===== config.mk =====
export PLATFORM = asap7
export DESIGN_NAME = dmem_arbiter_flat
export DESIGN_NICKNAME = d
export VERILOG_FILES = /design/src/rtl/dmem_arbiter_if.sv /design/src/rtl/dmem_arbiter.sv /design/src/flat_wrapper.sv
export SDC_FILE = /design/constraint.sdc
export NUM_CORES = 1
export LEC_CHECK = 0
export BUFFER_PORTS_ARGS = -buffer_cell BUFx4_ASAP7_75t_R
export CAP_MARGIN = 40
export CORE_MARGIN = 2.5
export CORE_UTILIZATION = 35
export CORNER = BC
export DETAILED_ROUTE_END_ITERATION = 8
export PLACE_DENSITY = 0.73
export SETUP_SLACK_MARGIN = 2.0
export SYNTH_ARGS = -nofsm -noshare
export SYNTH_HDL_FRONTEND = slang
export SYNTH_SLANG_ARGS = --single-unit

===== constraint.sdc =====
# times in ps, capacitances in fF
create_clock -name clk -period 870 [get_ports clk]
set_clock_uncertainty 15 [all_clocks]
set_input_delay 87 -clock clk [delete_from_list [all_inputs] [get_ports clk]]
set_output_delay 87 -clock clk [all_outputs]
set_load 0.5 [all_outputs]

===== src/rtl/dmem_arbiter_if.sv =====
// Bus bundle tying the IF and MEM requesters and the single-port RAM to the data-memory arbiter.
// The arbiter uses the slave view; the requesters and RAM together form the master view.
interface dmem_arbiter_if #(
    parameter int ADDR_W = 32,
    parameter int DATA_W = 32
);
    localparam int BE_W = DATA_W / 8;

    logic              if_req;
    logic [ADDR_W-1:0] if_addr;
    logic              if_gnt;
    logic              if_rvalid;
    logic [DATA_W-1:0] if_rdata;
    logic              if_err;
    logic              if_stall;

    logic              mem_req;
    logic              mem_we;
    logic [ADDR_W-1:0] mem_addr;
    logic [DATA_W-1:0] mem_wdata;
    logic [BE_W-1:0]   mem_be;
    logic              mem_gnt;
    logic              mem_rvalid;
    logic [DATA_W-1:0] mem_rdata;
    logic              mem_err;
    logic              mem_stall;

    logic              ram_req;
    logic              ram_we;
    logic [ADDR_W-1:0] ram_addr;
    logic [DATA_W-1:0] ram_wdata;
    logic [BE_W-1:0]   ram_be;
    logic              ram_ready;
    logic [DATA_W-1:0] ram_rdata;

    modport slave (
        input  if_req, if_addr,
        input  mem_req, mem_we, mem_addr, mem_wdata, mem_be,
        input  ram_ready, ram_rdata,
        output if_gnt, if_rvalid, if_rdata, if_err, if_stall,
        output mem_gnt, mem_rvalid, mem_rdata, mem_err, mem_stall,
        output ram_req, ram_we, ram_addr, ram_wdata, ram_be
    );

    modport master (
        output if_req, if_addr,
        output mem_req, mem_we, mem_addr, mem_wdata, mem_be,
        output ram_ready, ram_rdata,
        input  if_gnt, if_rvalid, if_rdata, if_err, if_stall,
        input  mem_gnt, mem_rvalid, mem_rdata, mem_err, mem_stall,
        input  ram_req, ram_we, ram_addr, ram_wdata, ram_be
    );
endinterface


===== src/rtl/dmem_arbiter.sv =====
// Shares the single-port data memory between instruction fetch and load/store, with
// MEM priority, an IF anti-starvation override and early rejection of misaligned accesses.
module dmem_arbiter #(
    parameter int ADDR_W       = 32,
    parameter int DATA_W       = 32,
    parameter int STARVE_LIMIT = 4
) (
    input logic           clk,
    input logic           resetn,
    dmem_arbiter_if.slave bus
);
    localparam int         BE_W  = DATA_W / 8;
    localparam logic [3:0] LIMIT = 4'(STARVE_LIMIT);

    typedef enum logic { IDLE, ACCESS } stateT;
    typedef enum logic { OWNER_IF, OWNER_MEM } ownerT;

    stateT      state;
    ownerT      owner;
    logic [3:0] starveCnt;

    logic       forceIf;
    logic       memWin;
    logic       ifWin;
    logic       memBad;
    logic       ifBad;
    logic [1:0] memLane;

    // Grants are combinational and suppressed while reset is held so every output reads 0.
    always_comb begin
        forceIf = bus.if_req && (starveCnt == LIMIT);
        memWin  = (state == IDLE) && !resetn && bus.mem_req && !forceIf;
        ifWin   = (state == IDLE) && !resetn && bus.if_req && !memWin;
    end

    always_comb begin
        memLane = bus.mem_addr[1:0];
        memBad  = 1'b1;
        if (bus.mem_be == BE_W'(4'b1111) && memLane == 2'd0) memBad = 1'b0;
        if (bus.mem_be == BE_W'(4'b0011) && memLane == 2'd0) memBad = 1'b0;
        if (bus.mem_be == BE_W'(4'b1100) && memLane == 2'd2) memBad = 1'b0;
        if (bus.mem_be == (BE_W'(1) << memLane))              memBad = 1'b0;
        ifBad = (bus.if_addr[1:0] != 2'b00);
    end

    assign bus.if_gnt    = ifWin;
    assign bus.mem_gnt   = memWin;
    assign bus.if_stall  = bus.if_req  && !ifWin  && !resetn;
    assign bus.mem_stall = bus.mem_req && !memWin && !resetn;

    // Rejected grants answer from IDLE the next cycle; accepted ones park on the RAM port until ready.
    always_ff @(posedge clk or posedge resetn) begin
        if (resetn) begin
            state          <= IDLE;
            owner          <= OWNER_IF;
            starveCnt      <= '0;
            bus.ram_req    <= 1'b0;
            bus.ram_we     <= 1'b0;
            bus.ram_addr   <= '0;
            bus.ram_wdata  <= '0;
            bus.ram_be     <= '0;
            bus.if_rvalid  <= 1'b0;
            bus.if_rdata   <= '0;
            bus.if_err     <= 1'b0;
            bus.mem_rvalid <= 1'b0;
            bus.mem_rdata  <= '0;
            bus.mem_err    <= 1'b0;
        end else begin
            bus.if_rvalid  <= 1'b0;
            bus.mem_rvalid <= 1'b0;
            case (state)
                IDLE: begin
                    if (memWin) begin
                        if (!bus.if_req)
                            starveCnt <= '0;
                        else if (starveCnt < LIMIT)
                            starveCnt <= starveCnt + 4'd1;
                        if (memBad) begin
                            bus.mem_rvalid <= 1'b1;
                            bus.mem_err    <= 1'b1;
                            bus.mem_rdata  <= '0;
                        end else begin
                            owner         <= OWNER_MEM;
                            bus.ram_req   <= 1'b1;
                            bus.ram_we    <= bus.mem_we;
                            bus.ram_addr  <= bus.mem_addr;
                            bus.ram_wdata <= bus.mem_wdata;
                            bus.ram_be    <= bus.mem_be;
                            state         <= ACCESS;
                        end
                    end else if (ifWin) begin
                        starveCnt <= '0;
                        if (ifBad) begin
                            bus.if_rvalid <= 1'b1;
                            bus.if_err    <= 1'b1;
                            bus.if_rdata  <= '0;
                        end else begin
                            owner         <= OWNER_IF;
                            bus.ram_req   <= 1'b1;
                            bus.ram_we    <= 1'b0;
                            bus.ram_addr  <= bus.if_addr;
                            bus.ram_wdata <= '0;
                            bus.ram_be    <= '1;
                            state         <= ACCESS;
                        end
                    end
                end
                ACCESS: begin
                    if (bus.ram_ready) begin
                        bus.ram_req <= 1'b0;
                        state       <= IDLE;
                        if (owner == OWNER_MEM) begin
                            bus.mem_rvalid <= 1'b1;
                            bus.mem_err    <= 1'b0;
                            bus.mem_rdata  <= bus.ram_rdata;
                        end else begin
                            bus.if_rvalid <= 1'b1;
                            bus.if_err    <= 1'b0;
                            bus.if_rdata  <= bus.ram_rdata;
                        end
                    end
                end
                default: state <= IDLE;
            endcase
        end
    end
endmodule


===== src/flat_wrapper.sv =====
// flat-port wrapper written by rule: the top's interface ports become plain ports
module dmem_arbiter_flat 
#(
    parameter int ADDR_W       = 32,
    parameter int DATA_W       = 32,
    parameter int STARVE_LIMIT = 4
)
  (clk, resetn, bus_if_req, bus_if_addr, bus_mem_req, bus_mem_we, bus_mem_addr, bus_mem_wdata, bus_mem_be, bus_ram_ready, bus_ram_rdata, bus_if_gnt, bus_if_rvalid, bus_if_rdata, bus_if_err, bus_if_stall, bus_mem_gnt, bus_mem_rvalid, bus_mem_rdata, bus_mem_err, bus_mem_stall, bus_ram_req, bus_ram_we, bus_ram_addr, bus_ram_wdata, bus_ram_be);
  dmem_arbiter_if #(.ADDR_W(ADDR_W), .DATA_W(DATA_W)) bus_i ();
  input logic clk;
  input logic resetn;
  input wire logic [$bits(bus_i.if_req)-1:0] bus_if_req;
  input wire logic [$bits(bus_i.if_addr)-1:0] bus_if_addr;
  input wire logic [$bits(bus_i.mem_req)-1:0] bus_mem_req;
  input wire logic [$bits(bus_i.mem_we)-1:0] bus_mem_we;
  input wire logic [$bits(bus_i.mem_addr)-1:0] bus_mem_addr;
  input wire logic [$bits(bus_i.mem_wdata)-1:0] bus_mem_wdata;
  input wire logic [$bits(bus_i.mem_be)-1:0] bus_mem_be;
  input wire logic [$bits(bus_i.ram_ready)-1:0] bus_ram_ready;
  input wire logic [$bits(bus_i.ram_rdata)-1:0] bus_ram_rdata;
  output wire logic [$bits(bus_i.if_gnt)-1:0] bus_if_gnt;
  output wire logic [$bits(bus_i.if_rvalid)-1:0] bus_if_rvalid;
  output wire logic [$bits(bus_i.if_rdata)-1:0] bus_if_rdata;
  output wire logic [$bits(bus_i.if_err)-1:0] bus_if_err;
  output wire logic [$bits(bus_i.if_stall)-1:0] bus_if_stall;
  output wire logic [$bits(bus_i.mem_gnt)-1:0] bus_mem_gnt;
  output wire logic [$bits(bus_i.mem_rvalid)-1:0] bus_mem_rvalid;
  output wire logic [$bits(bus_i.mem_rdata)-1:0] bus_mem_rdata;
  output wire logic [$bits(bus_i.mem_err)-1:0] bus_mem_err;
  output wire logic [$bits(bus_i.mem_stall)-1:0] bus_mem_stall;
  output wire logic [$bits(bus_i.ram_req)-1:0] bus_ram_req;
  output wire logic [$bits(bus_i.ram_we)-1:0] bus_ram_we;
  output wire logic [$bits(bus_i.ram_addr)-1:0] bus_ram_addr;
  output wire logic [$bits(bus_i.ram_wdata)-1:0] bus_ram_wdata;
  output wire logic [$bits(bus_i.ram_be)-1:0] bus_ram_be;
  assign bus_i.if_req = bus_if_req;
  assign bus_i.if_addr = bus_if_addr;
  assign bus_i.mem_req = bus_mem_req;
  assign bus_i.mem_we = bus_mem_we;
  assign bus_i.mem_addr = bus_mem_addr;
  assign bus_i.mem_wdata = bus_mem_wdata;
  assign bus_i.mem_be = bus_mem_be;
  assign bus_i.ram_ready = bus_ram_ready;
  assign bus_i.ram_rdata = bus_ram_rdata;
  assign bus_if_gnt = bus_i.if_gnt;
  assign bus_if_rvalid = bus_i.if_rvalid;
  assign bus_if_rdata = bus_i.if_rdata;
  assign bus_if_err = bus_i.if_err;
  assign bus_if_stall = bus_i.if_stall;
  assign bus_mem_gnt = bus_i.mem_gnt;
  assign bus_mem_rvalid = bus_i.mem_rvalid;
  assign bus_mem_rdata = bus_i.mem_rdata;
  assign bus_mem_err = bus_i.mem_err;
  assign bus_mem_stall = bus_i.mem_stall;
  assign bus_ram_req = bus_i.ram_req;
  assign bus_ram_we = bus_i.ram_we;
  assign bus_ram_addr = bus_i.ram_addr;
  assign bus_ram_wdata = bus_i.ram_wdata;
  assign bus_ram_be = bus_i.ram_be;
  dmem_arbiter #(.ADDR_W(ADDR_W), .DATA_W(DATA_W), .STARVE_LIMIT(STARVE_LIMIT)) u_core (.clk(clk), .resetn(resetn), .bus(bus_i));
endmodule

==> results of run 1 <==
==> Yosys cell counts <==
master,count,area share [%]
BUFx6f,2,0.30
BUFx2,30,2.3
INVx2,2,0.12
OR3x1,36,3.2
BUFx4f,1,0.12
OAI21x1,3,0.36
DFFASRHQNx1,144,56
BUFx3,10,0.90
AO22x2,31,4.7
AND4x1,3,0.32
INVx1,156,7.0
AND5x1,3,0.36
AO21x1,71,6.4
AND3x1,6,0.54
AO22x1,34,4.6
AND2x2,34,3.1
NAND2x1,1,0.090
AO21x2,1,0.11
OA211x2,2,0.24
OA31x2,1,0.23
AOI21x1,2,0.24
OA21x2,68,7.2
AND3x4,1,0.21
NOR2x2,1,0.15
TIEHIx1,1,0.045
OR2x2,1,0.090
AOI22x1,6,0.90
==> routing by layer <==
layer / global-route usage (%) / vias to the layer above / share of wire (%)
M7: 0 / - / 0
M6: 0 / 0 / 0
M5: 4.33 / 2 / 10
M4: 4.49 / 193 / 14
M3: 13.5 / 537 / 44
M2: 13.6 / 3978 / 31
M1: - / 2780 / -
==> cells in the final DEF, fill, tap and decap left out <==
cell type,count
AND2x2,34
AND3x1,6
AND3x4,1
AND4x1,3
AND5x1,3
AO21x1,71
AO21x2,1
AO22x1,34
AO22x2,31
AOI21x1,2
AOI22x1,6
BUFx10,16
BUFx12,1
BUFx12f,2
BUFx16f,4
BUFx2,2
BUFx3,2
BUFx4,280
CKINVDCx5p33,1
DFFASRHQNx1,144
INVx1,156
INVx2,1
INVx3,4
INVx4,4
INVx5,3
NAND2x1,1
NOR2x2,1
OA211x2,2
OA21x2,68
OA31x2,1
OAI21x1,3
OR2x2,1
OR3x1,36
TIEHIx1,144
==> flip-flops by register name, indices dropped and copies added, names as in the netlist <==
register / flops
u_core.bus.if_err: 1
u_core.bus.if_rdata: 32
u_core.bus.if_rvalid: 1
u_core.bus.mem_err: 1
u_core.bus.mem_rdata: 32
u_core.bus.mem_rvalid: 1
u_core.bus.ram_addr: 32
u_core.bus.ram_be: 4
u_core.bus.ram_req: 1
u_core.bus.ram_wdata: 32
u_core.bus.ram_we: 1
u_core.owner: 1
u_core.starveCnt: 4
u_core.state: 1
==> power groups by stage <==
stage | Combinational (mW) | Clock [mW] | Sequential, mW
floorplan | 0.158 | 0 | 0.307
detailed placement | 0.311 | 0 | 0.308
global placement | 0.308 | 0 | 0.307
finish | 0.307 | 0.233 | 0.303
CTS | 0.312 | 0.236 | 0.304
global route | 0.324 | 0.244 | 0.305
==> worst max-delay path: stages, from the launching register on <==
cell	delay, ps
DFFASRHQNx1	50
INVx1	9
BUFx3	31
OR3x1	34
OR2x2	49
INVx2	58
OA21x2	30
BUFx4	18
==> area by class of cell <==
cell class / count / area share, %
Sequential cell: 144 / 39.4
Tie cell: 144 / 4.54
Clock inverter: 11 / 0.862
Clock buffer: 20 / 2.70
Tap cell: 120 / 2.52
Inverter: 158 / 5.01
Multi-Input combinational cell: 305 / 23.1
Timing Repair Buffer: 287 / 22.0
==> per-stage QoR <==
| stage | setup slack, ps | utilization, % | cells |
|---|---|---|---|
| after global placement | 305 | 49.1 | 1152 |
| after global routing | 390 | 51.7 | 1189 |
| after detailed placement | 415 | 49.8 | 1158 |
| after floorplan | 444 | - | 794 |
| after CTS | 400 | 51.7 | 1189 |
| final | 404 | 51.7 | 1189 |
==> how the worst max path moves through the flow <==
stage,to
finish,bus_if_stall
CTS,bus_if_stall
global placement,u_core.bus.ram_wdata[28]$_DFFE_PP0P_
global route,bus_if_stall
floorplan,u_core.bus.ram_addr[0]$_DFFE_PP0P_
detailed placement,u_core.bus.ram_wdata[14]$_DFFE_PP0P_
==> logic make-up (layout without fill, tap and decap cells) <==
logic type,after synthesis,in the layout,synth area share [%]
DFF,144,144,56.3
AOI/OAI and AO/OA,219,219,24.9
and+or+nand+nor,86,86,8.07
buffers and inverters,201,476,10.7
other,1,144,0.0451
==> summary.md, run 1 <==
| Metric | Value |
|---|---|
| Die Wd | 21.6 um |
| Comb power frac | 36.4% |
| Sw power | 238 uW |
| WL final | 2.88 mm |
| Worst slew margin | 50.1% |
| Core area | 269 um^2 |
| Initial core utilization | 36.1% |
| Worst R2R End | u_core.bus.ram_addr[25]$_DFFE_PP0P_ |
| CTS resizes | 0 |
| CP Data Required Time | 768 ps |
| Placed Area | 134 um^2 |
| Die area | 469 um^2 |
| WHS | 13.3 ps |
| Post-route ant nets | 0 |
| Yosys warning count | 1 |
| Worst-Margin Slew | 160 ps |
| Reg power frac | 36.0% |
| Int Pwr | 604 uW |
| Largest net degree at the start of global routing | 54 |
| Hold-fix buffers, CTS | 0 |
| Net Sw Frac | 28.3% |
| Crit. End Element | output pin |
| R2R depth | 9 |
| Mean Syn Cell Area | 0.149 um^2 |
| GP Congestion | 0.535 |
| Post-DR vias/cell | 6.30 |
| Sink Count | 144 |
| Min cycle time layout | 466 ps |
| IO buf count | 279 |
| DRT Pass-1 Iters | 3 |
| Reg2Reg Launch Point | u_core.state$_DFF_PP0_ |
| Critical path class | reg2out |
| Final setup fails | 0 |
| #FFs+latches synth | 144 |
| Setup Buffers After CTS | 0 |
| CTS max path bufs | 2 |
| HP Class | in2async |
| H-tree level count | 4 |
| Antenna cells | 0 |
| Status | finished, final reports clean |
| Layout filler cell count | 1402 |
| RSZ-0062 raised after global routing | false |
| Peak VDD IR | 0.00223 V |
| CTS Root Cell | BUFx4 |
| Synth Instances | 651 |
| Final #Nets | 1195 |
| Crit start category | flip-flop |
| Routed wl M4 | 412 um |
| Total track usage | 7.24% |
| Synth unique cells | 27 |
| Multi-input gate area | 32.0 um^2 |
| DR DRC count | 0 |
| WL M2 | 904 um |
| Worst EP arrival | 364 ps |
| Post-Syn Area | 97.0 um^2 |
| CP startpoint | u_core.state$_DFF_PP0_ |
| Register Area | 54.6 um^2 |
| Power Total | 843 uW |
| Routed length per instance | 2.42 um |
| DRT iter0 DRCs | 128 |
| Layout Area Growth over Synthesis | 43.0% |
| Vias in the first global route | 6909 |
| Final-report hold violation count | 0 |
| Fin crit share | 53.6% |
| Post-DP HPWL | 2.28 mm |
| CTS Buf Count | 17 |
| Ports | 280 |
| Die Span Y | 21.6 um |
| Row Count | 60 |
| Clock power frac | 27.7% |
| Setup TNS | 0 ps |
| Skew-Pair Late Insertion Delay | 62 ps |
| Wire length on M3 | 1.27 mm |
| Max capacitance violation total | 0 |
| Via count | 7490 |
| Fmax | 2140 MHz |
| First-pass GRT wire length | 4.15 mm |
| Clk slew on worst S/H paths | 13 ps |
| Seq/Total Area, Yosys | 56.3% |
| Final instance area | 139 um^2 |
| CTS tree | done |
| Reg-to-reg setup timing slack | 423 ps |
| Gr ovfl total | 0 |
| Fraction of layout cells with a size suffix above 1 | 43.0% |
| Worst Path Max Fanout | 39 |
| Pwr Density | 6080 mW/mm^2 |
| Max Slew Vio Count | 0 |
| Leakage | 71.4 nW |
Note: power is estimated with default switching activity, not from simulation.
==> run 2: changes to the inputs <==
Settings changed: ABC_AREA from default to 1, PLACE_DENSITY 0.73 to 0.71.
Clock period 870 ps to 490 ps, I/O delays scaled along.
==> summary.md, run 2 <==
| Metric | Value |
|---|---|
| Status | finished, final reports clean (unchanged) |
| Die Span Y | 23.1 um (was 21.6 um) |
| Row Count | 66 (was 60) |
| Setup Buffers After CTS | 0 (unchanged) |
| Area share of xor/xnor cells in the synthesized design | 1.26% (was 0%) |
| First-pass GRT wire length | 4.95 mm (was 4.15 mm) |
| Via count | 9094 (was 7490) |
| Ports | 280 (unchanged) |
| Fin crit share | 75.4% |
| Net Sw Frac | 31.7% (was 28.3%) |
| Peak VDD IR | 0.00272 V (was 0.00223 V) |
| Crit path buf inv count | 3 (was 4) |
| WL M2 | 1.05 mm (was 904 um) |
| Layout filler cell count | 1668 (was 1402) |
| Worst slew margin | 30.4% (was 50.1%) |
| Synth Instances | 855 (was 651) |
| H-tree level count | 4 (unchanged) |
| Fraction of layout cells with a size suffix above 1 | 36.1% (was 43.0%) |
| Layout Area Growth over Synthesis | 44.1% (was 43.0%) |
| DRT iter0 DRCs | 153 (was 128) |
| Die Wd | 23.1 um (was 21.6 um) |
| CP Data Required Time | 520 ps (was 768 ps) |
| HP Class | in2reg (was in2async) |
| Top cell by count, worst path | NOR2x2 |
| RSZ-0062 raised after global routing | false (unchanged) |
| CTS tree | done (unchanged) |
| Final setup fails | 0 (unchanged) |
| WL final | 3.25 mm (was 2.88 mm) |
| Most frequent cells in the layout | BUFx4 (280), INVx1 (182), DFFASRHQNx1 (144), TIEHIx1 (144), OAI21x1 (135) (was BUFx4 (280), INVx1 (156), DFFASRHQNx1 (144), TIEHIx1 (144), AO21x1 (71)) |
| Crit path max-delay family | buffers and inverters (unchanged) |
| Post-synthesis compound-gate area fraction | 20.3% (was 24.9%) |
| Adder-Cell Fraction of Synth Area | 0% (unchanged) |
| Slowest cell on crit path | DFFASRHQNx1 (was INVx2) |
| Top area cells in the synthesized netlist | DFFASRHQNx1 (48%), OAI21x1 (14%), INVx1 (7.0%), NOR2x1 (6.8%), NAND2x1 (6.3%) (was DFFASRHQNx1 (56%), OA21x2 (7.2%), INVx1 (7.0%), AO21x1 (6.4%), AO22x2 (4.7%)) |
| Async SR Flop Fraction | 100% (unchanged) |
| Int Pwr | 1.05 mW (was 604 uW) |
| Sw power | 490 uW (was 238 uW) |
| Mean Syn Cell Area | 0.134 um^2 (was 0.149 um^2) |
| Crit. End Element | flip-flop (was output pin) |
| Final-report hold violation count | 0 (unchanged) |
| CTS Root Cell | BUFx4 (unchanged) |
| Leakage | 85.1 nW (was 71.4 nW) |
| Clock power frac | 28.0% (was 27.7%) |
| R2R depth | 8 (was 9) |
| Routed length per instance | 2.13 um (was 2.42 um) |
| Post-DP HPWL | 2.50 mm (was 2.28 mm) |
| Gr ovfl total | 0 (unchanged) |
| Total track usage | 7.36% (was 7.24%) |
| Simple-Gate Fraction of Synth Area | 19.5% (was 8.07%) |
| Worst EP arrival | 399 ps (was 364 ps) |
| Most frequent cells after synthesis | INVx1 (182), DFFASRHQNx1 (144), OAI21x1 (135), NOR2x1 (89), NAND2x1 (82) (was INVx1 (156), DFFASRHQNx1 (144), AO21x1 (71), OA21x2 (68), OR3x1 (36)) |
| DR DRC count | 0 (unchanged) |
| Post-route ant nets | 0 (unchanged) |
| Final #Nets | 1517 (was 1195) |
| Max Slew Vio Count | 0 (unchanged) |
| Max capacitance violation total | 0 (unchanged) |
| Crit start category | flip-flop (unchanged) |
| Top cell type by total area after synthesis | DFFASRHQNx1 (unchanged) |
| Core area | 320 um^2 (was 269 um^2) |
| IO buf count | 279 (unchanged) |
| Antenna cells | 0 (unchanged) |
| Most common cell after layout, fill and taps aside | BUFx4 (unchanged) |
| CP cell instances | NAND3x1 > AOI21x1 > INVx1 > NOR2x2 > NOR2x2 > INVx2 > BUFx6f > OAI21x1 (was INVx1 > BUFx3 > OR3x1 > OR2x2 > INVx2 > OA21x2 > BUFx4) |
| Largest family of logic cells by synthesized area | compound AO/OA/AOI/OAI gates (unchanged) |
| Comb power frac | 35.0% (was 36.4%) |
| Sink Count | 144 (unchanged) |
| Fmax | 2710 MHz |
| Setup TNS | 0 ps (unchanged) |
| CTS Buf Count | 17 (unchanged) |
| Min cycle time layout | 369 ps |
| Routed wl M4 | 323 um (was 412 um) |
| Pwr Density | 9380 mW/mm^2 (was 6080 mW/mm^2) |
| #FFs+latches synth | 144 (unchanged) |
| Die area | 532 um^2 (was 469 um^2) |
| Post-DR vias/cell | 5.97 (was 6.30) |
| Worst Path Max Fanout | 40 (was 39) |
| Critical path depth in cells | 8 (was 7) |
| Initial core utilization | 35.7% (was 36.1%) |
| Post-synth top flop | DFFASRHQNx1 (unchanged) |
| Skew-Pair Late Insertion Delay | 63 ps (was 62 ps) |
| GP Congestion | 0.565 (was 0.535) |
| Synth unique cells | 22 (was 27) |
| Hold depth | 4 |
| Post-Syn Area | 114 um^2 (was 97.0 um^2) |
| CP peak stage delay | 54 ps (was 58 ps) |
| Largest net degree at the start of global routing | 85 (was 54) |
| Setup WS pre-CTS | 109 ps (was 415 ps) |
| Register Area | 54.6 um^2 (unchanged) |
| DRT Pass-1 Iters | 4 (was 3) |
| Reg power frac | 37.0% (was 36.0%) |
| Clk slew on worst S/H paths | 13 ps (about the same) |
| Wire length on M3 | 1.58 mm (was 1.27 mm) |
| Multi-input gate area | 47.0 um^2 (was 32.0 um^2) |
| Critical path class | reg2reg (was reg2out) |
| Hold-fix buffers, CTS | 103 (was 0) |
| Most common cell in the synthesized netlist | INVx1 (unchanged) |
| CTS max path bufs | 2 (unchanged) |
| Worst-Margin Slew | 223 ps (was 160 ps) |
| Synth top area share | 47.8% (was 56.3%) |
| CTS resizes | 0 (unchanged) |
| Worst setup margin | 121 ps (was 404 ps) |
| Seq/Total Area, Yosys | 47.8% (was 56.3%) |
| Vias in the first global route | 8595 (was 6909) |
| Yosys warning count | 1 (unchanged) |
-- run 2: final timing paths --
kind | startpoint | endpoint | slack (ps)
setup / recovery | u_core.state$_DFF_PP0_ | u_core.bus.ram_wdata[19]$_DFFE_PP0P_ | 121
hold / removal | bus_ram_rdata[27] | u_core.bus.mem_rdata[27]$_DFFE_PP0P_ | 3
setup reg to reg | u_core.state$_DFF_PP0_ | u_core.bus.ram_wdata[19]$_DFFE_PP0P_ | 121
hold reg to reg | u_core.bus.ram_addr[17]$_DFFE_PP0P_ | u_core.bus.ram_addr[17]$_DFFE_PP0P_ | 23
max in group asynchronous | resetn | u_core.bus.if_rdata[8]$_DFFE_PP0P_ | 303
min in group asynchronous | resetn | u_core.bus.ram_addr[2]$_DFFE_PP0P_ | 4
-- run 2: cell type report --
| cell class | count | area share [%] |
|---|---|---|
| repair buffers | 416 | 24.1 |
| well taps | 132 | 2.34 |
| clock inverters | 8 | 0.381 |
| multi-input cells | 470 | 28.5 |
| clock buffers | 24 | 2.67 |
| tie cells | 144 | 3.83 |
| inverters | 186 | 4.99 |
| flip-flops and latches | 144 | 33.2 |
-- run 2: power groups by stage --
stage	Clock (mW)	Combinational, mW	Sequential [mW]
CTS	0.442	0.545	0.572
global route	0.456	0.571	0.578
finish	0.433	0.540	0.571
detailed placement	0	0.526	0.580
floorplan	0	0.255	0.570
global placement	0	0.520	0.579
-- run 2: stage by stage --
stage / hold slack [ps] / cells / util [%] / power (mW) / area (um^2)
after floorplan: 21.8 / 998 / - / 0.825 / 121
after global placement: 22.6 / 1367 / 46.7 / 1.10 / 150
after detailed placement: 22.9 / 1370 / 47.0 / 1.11 / 150
after CTS: 0.00592 / 1505 / 50.9 / 1.56 / 163
after global routing: 0.143 / 1524 / 51.4 / 1.61 / 165
final: 2.78 / 1524 / 51.4 / 1.54 / 165
-- run 2: logic make-up (layout without fill, tap and decap cells) --
group / Yosys count / in the layout
AO/OA/AOI/OAI: 216 / 216
flip-flops: 144 / 144
XOR/XNOR: 9 / 9
other: 1 / 144
AND/OR/NAND/NOR: 245 / 245
buffers and inverters: 240 / 634
-- run 2: per-layer routing --
metal,global-route usage [%],up-vias,share of wire (%)
M7,0,-,0
M6,0,0,0
M5,4.03,0,9.1
M4,3.34,226,9.9
M3,14.8,533,49
M2,13.9,4811,32
M1,-,3524,-
-- run 2: tightest hold or removal path: cells and delay by family --
kind	cells	cell delay [ps]
simple gates	2	19
buf+inv	2	23
==> run 3: changes to the inputs <==
Settings changed: ABC_AREA 1 to 0, PLACE_DENSITY 0.71 to 0.73.
Clock period 490 ps to 340 ps, I/O delays scaled along.
==> summary.md, run 3 (same netlist as run 1, synthesis figures left out) <==
| Metric | Value |
|---|---|
| Placed Area | 133 um^2 (was 150 um^2) |
| Pwr Density | 14300 mW/mm^2 (was 9380 mW/mm^2) |
| Power Total | 2.30 mW (was 1.54 mW) |
| Worst Path Max Fanout | 38 (was 40) |
| DRT iter0 DRCs | 177 (was 153) |
| Most frequent cells in the layout | BUFx2 (292), BUFx4 (280), INVx1 (156) (was BUFx4 (280), INVx1 (182), DFFASRHQNx1 (144), TIEHIx1 (144), OAI21x1 (135)) |
| Net Sw Frac | 29.8% (was 31.7%) |
| Max Slew Vio Count | 0 (unchanged) |
| Worst slew margin | 32.7% (was 30.4%) |
| Sw power | 685 uW (was 490 uW) |
| Crit. End Element | output pin (was flip-flop) |
| Routed length per instance | 2.13 um (about the same) |
| IO buf count | 279 (unchanged) |
| Final #Nets | 1493 (was 1517) |
| Post-DR vias/cell | 6.04 (was 5.97) |
| Total track usage | 7.88% (was 7.36%) |
| Final instance area | 161 um^2 (was 165 um^2) |
| Post-DP HPWL | 2.26 mm (was 2.50 mm) |
| Ports | 280 (unchanged) |
| CTS resizes | 0 (unchanged) |
| Die area | 469 um^2 (was 532 um^2) |
| Comb power frac | 38.8% (was 35.0%) |
| Setup TNS | 0 ps (unchanged) |
| Critical path class | reg2out (was reg2reg) |
| DR DRC count | 0 (unchanged) |
| H-tree level count | 4 (unchanged) |
| CTS Root Cell | BUFx4 (unchanged) |
| Fmax | 3230 MHz |
| Vias in the first global route | 8272 (was 8595) |
| Crit start category | flip-flop (unchanged) |
| Worst EP arrival | 260 ps (was 399 ps) |
| WL final | 3.17 mm (was 3.25 mm) |
| Skew-Pair Late Insertion Delay | 62 ps (was 63 ps) |
| Int Pwr | 1.61 mW (was 1.05 mW) |
| Final-report hold violation count | 0 (unchanged) |
| Final setup fails | 0 (unchanged) |
| Worst-Margin Slew | 215 ps (was 223 ps) |
| Die Wd | 21.6 um (was 23.1 um) |
| Peak VDD IR | 0.00535 V (was 0.00272 V) |
| Slowest cell on crit path | DFFASRHQNx1 (unchanged) |
| Initial core utilization | 36.1% (was 35.7%) |
| Reg power frac | 33.7% (was 37.0%) |
| HP Class | in2reg (unchanged) |
| WHS | 3.06 ps (was 2.78 ps) |
| Min cycle time layout | 309 ps |
| Clock power frac | 27.5% (was 28.0%) |
| Leakage | 84.7 nW (was 85.1 nW) |
| Row Count | 60 (was 66) |
| CTS tree | done (unchanged) |
| Cell total after placement | 1164 (was 1370) |
| CP Data Required Time | 291 ps (was 520 ps) |
| Core area | 269 um^2 (was 320 um^2) |
| Fraction of layout cells with a size suffix above 1 | 55.5% (was 36.1%) |
| DRT Pass-1 Iters | 4 (unchanged) |
| Sink Count | 144 (unchanged) |
| Antenna cells | 0 (unchanged) |
| Most common cell after layout, fill and taps aside | BUFx2 (was BUFx4) |
| Post-route ant nets | 0 (unchanged) |
| Fin cells | 1488 (was 1524) |
| CP peak stage delay | 49 ps (was 54 ps) |
| Die Span Y | 21.6 um (was 23.1 um) |
| Layout Area Growth over Synthesis | 66.2% (was 44.1%) |
| RSZ-0062 raised after global routing | false (unchanged) |
| Fin crit share | 91.0% |
| Via count | 8989 (was 9094) |
| Status | finished, final reports clean (unchanged) |
| Clk slew on worst S/H paths | 14 ps (was 13 ps) |
| CTS max path bufs | 2 (unchanged) |
| CP cell instances | INVx1 > AND5x1 > OR2x2 > INVx2 > BUFx3 > OA21x2 > BUFx4 (was NAND3x1 > AOI21x1 > INVx1 > NOR2x2 > NOR2x2 > INVx2 > BUFx6f > OAI21x1) |
| Gr ovfl total | 0 (unchanged) |
| GP Congestion | 0.529 (was 0.565) |
| First-pass GRT wire length | 4.62 mm (was 4.95 mm) |
| Largest net degree at the start of global routing | 81 (was 85) |
| Max capacitance violation total | 0 (unchanged) |
| CTS Buf Count | 17 (unchanged) |
-- run 3: changes by cell type in the layout (fill, tap and decap cells not counted), sizes merged, moves of 36 or more --
cell   previous run  this run
BUF             440       602
OAI21           135         3
NOR2             93         1
NAND2            82         1
AO22              0        65
OA21              3        68
OR3               0        36
-- run 3: per-layer routing --
layer  track usage, %  wire [um]
M7                  0          0
M6                  0          0
M5               3.38        237
M4               4.18        413
M3               16.2       1530
M2               14.9        989
-- run 3: area by class of cell --
cell class | count | area [um^2]
fillers | 1272 | 107
flip-flops and latches | 144 | 54.6
repair buffers | 585 | 51.5
clock buffers | 17 | 3.37
tie cells | 144 | 6.30
clock inverters | 15 | 3.12
well taps | 120 | 3.50
multi-input cells | 305 | 32.0
inverters | 158 | 6.95
-- run 3: what timing repair did --
action                                 in CTS  in global routing
hold buffers                              241                 51
endpoints found under the hold margin     219                 24
setup buffers                               0                  0
-- run 3: power by group through the flow --
stage | registers (mW) | clock network [mW] | logic, mW
after detailed placement | 0.788 | 0 | 0.792
after CTS | 0.776 | 0.638 | 0.884
final | 0.775 | 0.631 | 0.893
after global routing | 0.781 | 0.657 | 0.941
after floorplan | 0.784 | 0 | 0.403
after global placement | 0.786 | 0 | 0.787
-- run 3: path summary, 6_finish.rpt --
path / from / endpoint / slack (ps) / depth (start not counted)
max: u_core.starveCnt[2]$_DFFE_PP0P_ / bus_if_stall / 31 / 7
min: bus_mem_addr[24] / u_core.bus.ram_addr[24]$_DFFE_PP0P_ / 3 / 4
max reg2reg: u_core.state$_DFF_PP0_ / u_core.bus.ram_wdata[15]$_DFFE_PP0P_ / 31 / 8
min reg2reg: u_core.bus.ram_be[0]$_DFFE_PP0P_ / u_core.bus.ram_be[0]$_DFFE_PP0P_ / 26 / 1
max in group asynchronous: resetn / u_core.bus.ram_wdata[30]$_DFFE_PP0P_ / 137 / 8
min in group asynchronous: resetn / u_core.starveCnt[3]$_DFFE_PP0P_ / 16 / 6
-- run 3: worst max-delay path, delay by kind of cell, from the launching register on --
family,cells,cell delay [ps]
AO/OA/AOI/OAI,1,28
buffers and inverters,4,64
flip-flops,1,49
AND/OR/NAND/NOR,2,54
-- run 3: stage by stage --
step                      util (%)  setup WS [ps]
after floorplan                  -           20.5
after global placement        49.6           74.9
after detailed placement      49.7           69.3
after CTS                     58.7           29.1
after global routing          60.0           18.6
final                         60.0           30.7
